$ cat src/rtl/float_norm_round.sv
`timescale 1ns/1ps
// -----------------------------------------------------------------------------
// float_norm_round
//
// Normalise-and-round back end for a single-precision floating-point adder.
// Takes the raw sum from the adder stage and turns it into an IEEE-754 single
// result:
//   - a carry out of the hidden bit is fixed with one right shift;
//   - leading zeros are removed with one left shift per cycle;
//   - the result is rounded to nearest-even;
//   - overflow goes to infinity; anything that would go subnormal is flushed
//     to a signed zero.
// One operand is in flight at a time, with valid/ready on both sides.
//
// Ports
//   clk        : clock, rising edge
//   rst_n      : asynchronous active-low reset
//   in_valid   : raw sum present from the adder stage
//   in_ready   : block can accept an operand (IDLE only)
//   in_sign    : sign of the raw sum
//   in_exp     : biased exponent of the raw sum
//   in_mant    : {carry, hidden, frac[22:0], guard, sticky}
//   out_valid  : out_res and the flags are valid (DONE only)
//   out_ready  : downstream takes the result
//   out_res    : IEEE-754 single result
//   out_zero   : result is a signed zero
//   out_ovf    : result overflowed to infinity
//   out_unf    : result underflowed and was flushed to zero
// -----------------------------------------------------------------------------
module float_norm_round (
   input  logic        clk,
   input  logic        rst_n,
   input  logic        in_valid,
   output logic        in_ready,
   input  logic        in_sign,
   input  logic [7:0]  in_exp,
   input  logic [26:0] in_mant,
   output logic        out_valid,
   input  logic        out_ready,
   output logic [31:0] out_res,
   output logic        out_zero,
   output logic        out_ovf,
   output logic        out_unf
);

   typedef enum logic [1:0] {
      IDLE,
      SHIFT,
      ROUND,
      DONE
   } state_t;

   state_t state;
   state_t state_next;

   // armed stays low during reset and goes high on the first edge after it
   // is released. This keeps in_ready low while reset is asserted, even
   // though the state register already holds IDLE.
   logic              armed;
   logic              sign_r;
   logic signed [9:0] exp_r;
   logic [26:0]       mant_r;
   logic [31:0]       res_r;
   logic              zero_r;
   logic              ovf_r;
   logic              unf_r;

   logic        accept;
   logic        in_is_zero;
   logic        carry;
   logic        hidden;
   logic        exp_is0;
   logic        exp_le1;
   logic        flush;
   logic        rnd_inc;
   logic        rnd_co;
   logic [22:0] rnd_frac_sum;
   logic signed [9:0] rnd_exp;
   logic [22:0] rnd_frac;
   logic        rnd_ovf;

   assign accept     = (state == IDLE) && armed && in_valid;
   assign in_is_zero = (in_mant[26:1] == 26'd0);
   assign carry      = mant_r[26];
   assign hidden     = mant_r[25];
   assign exp_is0    = (exp_r == 10'sd0);
   assign exp_le1    = (exp_r <= 10'sd1);

   // Flush to zero once the value can no longer be normal. A hidden bit with
   // exponent 0 is already subnormal. With no hidden bit and exponent <= 1,
   // another left shift would push the exponent below 1.
   assign flush = !carry && ((hidden && exp_is0) || (!hidden && exp_le1));

   // Round to nearest-even on {hidden, frac}. ROUND is only reached with
   // hidden = 1, so a carry out of the 23-bit fraction is the same as a carry
   // out of the full significand. That carry means the significand became
   // 10.000..., so the fraction goes to 0 and the exponent goes up by 1.
   always_comb begin
      rnd_inc                = mant_r[1] & (mant_r[0] | mant_r[2]);
      {rnd_co, rnd_frac_sum} = {1'b0, mant_r[24:2]} + {23'd0, rnd_inc};
      rnd_exp                = rnd_co ? (exp_r + 10'sd1) : exp_r;
      rnd_frac               = rnd_co ? 23'd0 : rnd_frac_sum;
      rnd_ovf                = (rnd_exp >= 10'sd255);
   end

   // State register. Reset is asynchronous and may land mid-operation, in
   // which case the in-flight operand is dropped.
   always_ff @(posedge clk or negedge rst_n) begin
      if (!rst_n) begin
         state <= IDLE;
      end else begin
         state <= state_next;
      end
   end

   // Next-state logic. SHIFT makes exactly one normalisation step per cycle.
   // A right shift always goes straight on to ROUND. A left shift stays in
   // SHIFT until the hidden bit is 1 or the value has to be flushed.
   always_comb begin
      state_next = state;
      case (state)
         IDLE: begin
            if (accept) begin
               state_next = in_is_zero ? DONE : SHIFT;
            end
         end
         SHIFT: begin
            if (carry) begin
               state_next = ROUND;
            end else if (flush) begin
               state_next = DONE;
            end else if (hidden) begin
               state_next = ROUND;
            end else begin
               state_next = SHIFT;
            end
         end
         ROUND: begin
            state_next = DONE;
         end
         DONE: begin
            if (out_ready) begin
               state_next = IDLE;
            end
         end
         default: begin
            state_next = IDLE;
         end
      endcase
   end

   // Datapath registers. Each state updates only the fields it owns, so
   // out_res and the flags written on entry to DONE stay stable while
   // downstream stalls.
   always_ff @(posedge clk or negedge rst_n) begin
      if (!rst_n) begin
         armed  <= 1'b0;
         sign_r <= 1'b0;
         exp_r  <= 10'sd0;
         mant_r <= 27'd0;
         res_r  <= 32'd0;
         zero_r <= 1'b0;
         ovf_r  <= 1'b0;
         unf_r  <= 1'b0;
      end else begin
         armed <= 1'b1;
         case (state)
            IDLE: begin
               if (accept) begin
                  sign_r <= in_sign;
                  exp_r  <= $signed({2'b00, in_exp});
                  mant_r <= in_mant;
                  ovf_r  <= 1'b0;
                  unf_r  <= 1'b0;
                  if (in_is_zero) begin
                     res_r  <= {in_sign, 31'd0};
                     zero_r <= 1'b1;
                  end else begin
                     res_r  <= 32'd0;
                     zero_r <= 1'b0;
                  end
               end
            end
            SHIFT: begin
               if (carry) begin
                  // The bit shifted out joins the sticky bit, so rounding
                  // still sees that something below guard was nonzero.
                  mant_r <= {1'b0, mant_r[26:2], mant_r[1] | mant_r[0]};
                  exp_r  <= exp_r + 10'sd1;
               end else if (flush) begin
                  res_r  <= {sign_r, 31'd0};
                  zero_r <= 1'b1;
                  unf_r  <= 1'b1;
               end else if (!hidden) begin
                  mant_r <= {mant_r[25:0], 1'b0};
                  exp_r  <= exp_r - 10'sd1;
               end
            end
            ROUND: begin
               if (rnd_ovf) begin
                  res_r <= {sign_r, 8'hFF, 23'd0};
                  ovf_r <= 1'b1;
               end else begin
                  res_r <= {sign_r, rnd_exp[7:0], rnd_frac};
               end
            end
            default: begin
            end
         endcase
      end
   end

   assign in_ready  = (state == IDLE) && armed;
   assign out_valid = (state == DONE);
   assign out_res   = res_r;
   assign out_zero  = zero_r;
   assign out_ovf   = ovf_r;
   assign out_unf   = unf_r;

endmodule

$ cat config.mk
export PLATFORM = asap7
export DESIGN_NAME = float_norm_round
export DESIGN_NICKNAME = d
export VERILOG_FILES = /design/src/rtl/float_norm_round.sv
export SDC_FILE = /design/constraint.sdc
export NUM_CORES = 1
export LEC_CHECK = 0
export BUFFER_PORTS_ARGS = -buffer_cell BUFx4_ASAP7_75t_R
export CORE_ASPECT_RATIO = 2
export CORE_MARGIN = 2
export CORE_UTILIZATION = 40
export CORNER = WC
export CTS_BUF_LIST = BUFx8_ASAP7_75t_R BUFx16f_ASAP7_75t_R
export CTS_CLUSTER_SIZE = 28
export DETAILED_ROUTE_END_ITERATION = 7
export PLACE_DENSITY = 0.62
export SLEW_MARGIN = 20
export SYNTH_ARGS = -nofsm -noshare
export SYNTH_HDL_FRONTEND = slang
export SYNTH_SLANG_ARGS = --single-unit
export TNS_END_PERCENT = 50
$ cat constraint.sdc
# times in ps, capacitances in fF
create_clock -name clk -period 710 [get_ports clk]
set_input_delay 35.5 -clock clk [delete_from_list [all_inputs] [get_ports clk]]
set_output_delay 35.5 -clock clk [all_outputs]
set_load 5 [all_outputs]
==> impl_metrics.py <==
metrics = {
    "status": {
        "status": "complete, but fails checks",
        "violations": "hold timing",
    },
    "cts": {
        "cts_resized": 0,
        "cts_root_buf": "BUFx8",
        "htree_levels": 3,
        "clk_pin_slew_ps": 24,
        "cts_buffers": 9,
        "clk_latency_ps": 77,
        "cts.path.max_buffers": 2,
        "clock_sinks": 76,
        "cts_tree": "built",
    },
    "drt": {
        "vias_per_cell": 6.941,
        "dr.pass1.iters": 4,
        "vias": 5754,
        "routed_wl_mm": 1.928,
        "post_drt_wl_per_cell_um": 2.326,
        "antenna_left": 0,
        "dr.first_iter.drc_count": 210,
        "post-route-drc-count": 0,
    },
    "logic_synthesis": {
        "async_flop_share_pct": 100.0,
        "synth.most_common_cell": "INVx1",
        "ys_types": 33,
        "synth_largest_area_cell": "DFFASRHQNx1",
        "syn_inst": 565,
        "netlist_top_cells_area": "DFFASRHQNx1 (39%), AO21x1 (6.3%), OA211x2 (4.8%)",
        "ys_seq_area_share_pct": 38.56,
        "yosys-top-cells-count": "INVx1 (78), DFFASRHQNx1 (76), AO21x1 (54), BUFx2 (49), OA211x2 (31)",
        "synth_seq_cells": 76,
        "syn_avg_cell_area_um2": 0.1323,
        "ys.flop_type": "DFFASRHQNx1",
        "yosysWarnings": 1,
        "syn-cell-area_um2": 74.72,
        "netlist.area_leader.share_pct": 38.56,
    },
    "min_path": {
        "hold_class": "in2async",
    },
    "grt": {
        "grt_max_degree": 58,
        "grt_usage_pct": 7.258,
        "grt_pass1_wl_mm": 2.920,
        "grt_overflow": 0,
        "grt_pass1_vias": 5445,
    },
    "job": {
        "max-cap-violations": 0,
    },
    "floorplan": {
        "fp.dieW_um": 13.66,
        "ios": 77,
        "coreArea_um2": 181.7,
        "die_h_um": 23.33,
        "die_area_um2": 318.8,
        "start_util_pct": 41.13,
        "placement_rows": 70,
    },
    "sta": {
        "hold_violations": 1,
        "finClkSkew_ps": 4.525,
        "holdWs_ps": -0.05555,
        "finalSetupViolCount": 0,
        "fin_crit_sh_pct": 90.85,
        "period_needed_ps": 645.0,
        "slew_headroom_pct": 29.53,
        "fmax_mhz": 1550,
        "tns_ps": 0,
        "drv_slew": 0,
        "tightest_slew_ps": 225.5,
        "rsz0062_at_grt": "false",
    },
    "worst_setup_path": {
        "cp_top_family": "simple AND/OR/NAND/NOR gates",
        "startpoint_type": "register",
        "critPathRequiredTime_ps": 777,
        "cp_num_buf_inv": 0,
        "crit_fanout": 25,
        "timing.rr.start": "mant_r[6]",
        "cp-end-kind": "register",
        "rr_worst_depth": 7,
        "cp_common_cell": "OR4x1",
        "crit_chain": "OR4x1, OR5x1, OA21x2, OR4x1, OR4x1, AO21x2, AO32x1",
        "cp.arrival_ps": 712,
        "crit_type": "reg2reg",
        "regToRegSetupSlack_ps": 65,
        "slowest_delay_ps": 117,
        "critPathSlowestCell": "DFFASRHQNx1",
        "regToRegEndpoint": "out_res[16]",
    },
    "place": {
        "gp_congestion": 0.5663,
        "dp_hpwl_mm": 1.462,
        "place_area_um2": 86.15,
        "port-buffer-count": 76,
        "dp.cells": 812,
    },
    "cells_and_area": {
        "n_antenna_cell": 0,
        "postLayoutCellArea_um2": 88.47,
        "drive_gt1_share_pct": 32.51,
        "nets": 724,
        "finalNonFillerCells": 829,
        "areaGrowthSynthToFinish_pct": 18.40,
    },
    "power_and_ir_drop": {
        "ir_drop_v": 0.002259,
        "p_leak_nw": 866.3,
        "total_power_mw": 0.6660,
        "p_per_area_mw_per_mm2": 7528,
    },
}
[routing by layer]
layer  wire length (µm)  vias up  global-route usage [%]
M4                  143       68                   1.822
M1                    -     2138                       -
M5                   98        0                   2.811
M2                  596     3268                   13.13
M6                    0        0                       0
M7                    0        -                       0
M3                 1089      280                   17.01
[how the worst max path moves through the flow]
stage / endpoint / depth (start not counted) / startpoint / slack (ps)
after floorplan: out_res[0] / 11 / mant_r[2] / 49
after global placement: out_res[1] / 7 / mant_r[6] / 83
after detailed placement: out_res[11] / 7 / mant_r[6] / 76
after CTS: out_res[19] / 7 / mant_r[6] / 72
after global routing: out_res[1] / 7 / mant_r[6] / 58
final: out_res[16] / 7 / mant_r[6] / 65
[timing repair]
action,in CTS,in global routing
setup buffers,0,0
endpoints found under the hold margin,0,1
hold buffers,0,1
[registers in the layout, indices dropped and copies added (netlist names)]
| register | count |
|---|---|
| armed | 1 |
| out_ovf | 1 |
| sign_r | 1 |
| exp_r | 10 |
| out_zero | 1 |
| out_unf | 1 |
| state | 2 |
| mant_r | 27 |
| out_res | 32 |
[placed cells by master, fill, tap and decap left out, types with 18 or more instances in the layout]
cell         instances
AO221x1             18
DFFASRHQNx1         76
OR3x1               24
AO21x1              54
BUFx4               76
OAI21x1             18
AO32x1              23
TIEHIx1             77
OA211x2             31
BUFx2               22
AND2x2              25
AND3x1              18
INVx1               79
[area by class of cell]
| type | count | area [µm²] |
|---|---|---|
| sequential | 76 | 28.81 |
| clock buffer | 11 | 1.925 |
| tie | 77 | 3.368 |
| tap | 140 | 4.082 |
| fill | 1002 | 93.20 |
| timing repair buffer | 100 | 9.535 |
| clock inverter | 5 | 0.3208 |
| inverter | 78 | 3.412 |
| multi-input combinational | 342 | 37.02 |
[through the flow]
stage / hold WS (ps) / utilization [%] / setup slack [ps]
2_1_floorplan: 7.252 / - / 49.40
3_3_place_gp: 86.34 / 47.42 / 83.12
3_5_place_dp: 86.81 / 47.42 / 75.92
4_1_cts: 0.6484 / 48.66 / 72.19
5_1_grt: 0.7905 / 48.70 / 57.90
6_report: -0.05555 / 48.70 / 64.96
[logic make-up after synthesis]
logic type / after synthesis / share of synthesized area (%)
AND/OR/NAND/NOR: 129 / 16.08
AO/OA/AOI/OAI: 189 / 28.31
flip-flops: 76 / 38.56
buffers and inverters: 146 / 11.84
XOR/XNOR: 24 / 5.151
other: 1 / 0.05854
[report_power, final]
group | total [mW] | internal (mW) | switching (mW)
Clock | 0.0788 | 0.0427 | 0.0360
Combinational | 0.397 | 0.184 | 0.213
Sequential | 0.190 | 0.158 | 0.0322
Total | 0.666 | 0.384 | 0.281
[worst reg2reg max path, stage delays in order (launching register included)]
cell	delay (ps)
DFFASRHQNx1	117
OR4x1	76
OR5x1	105
OA21x2	52
OR4x1	60
OR4x1	69
AO21x2	86
AO32x1	70
(Power assumes the default switching activity.)
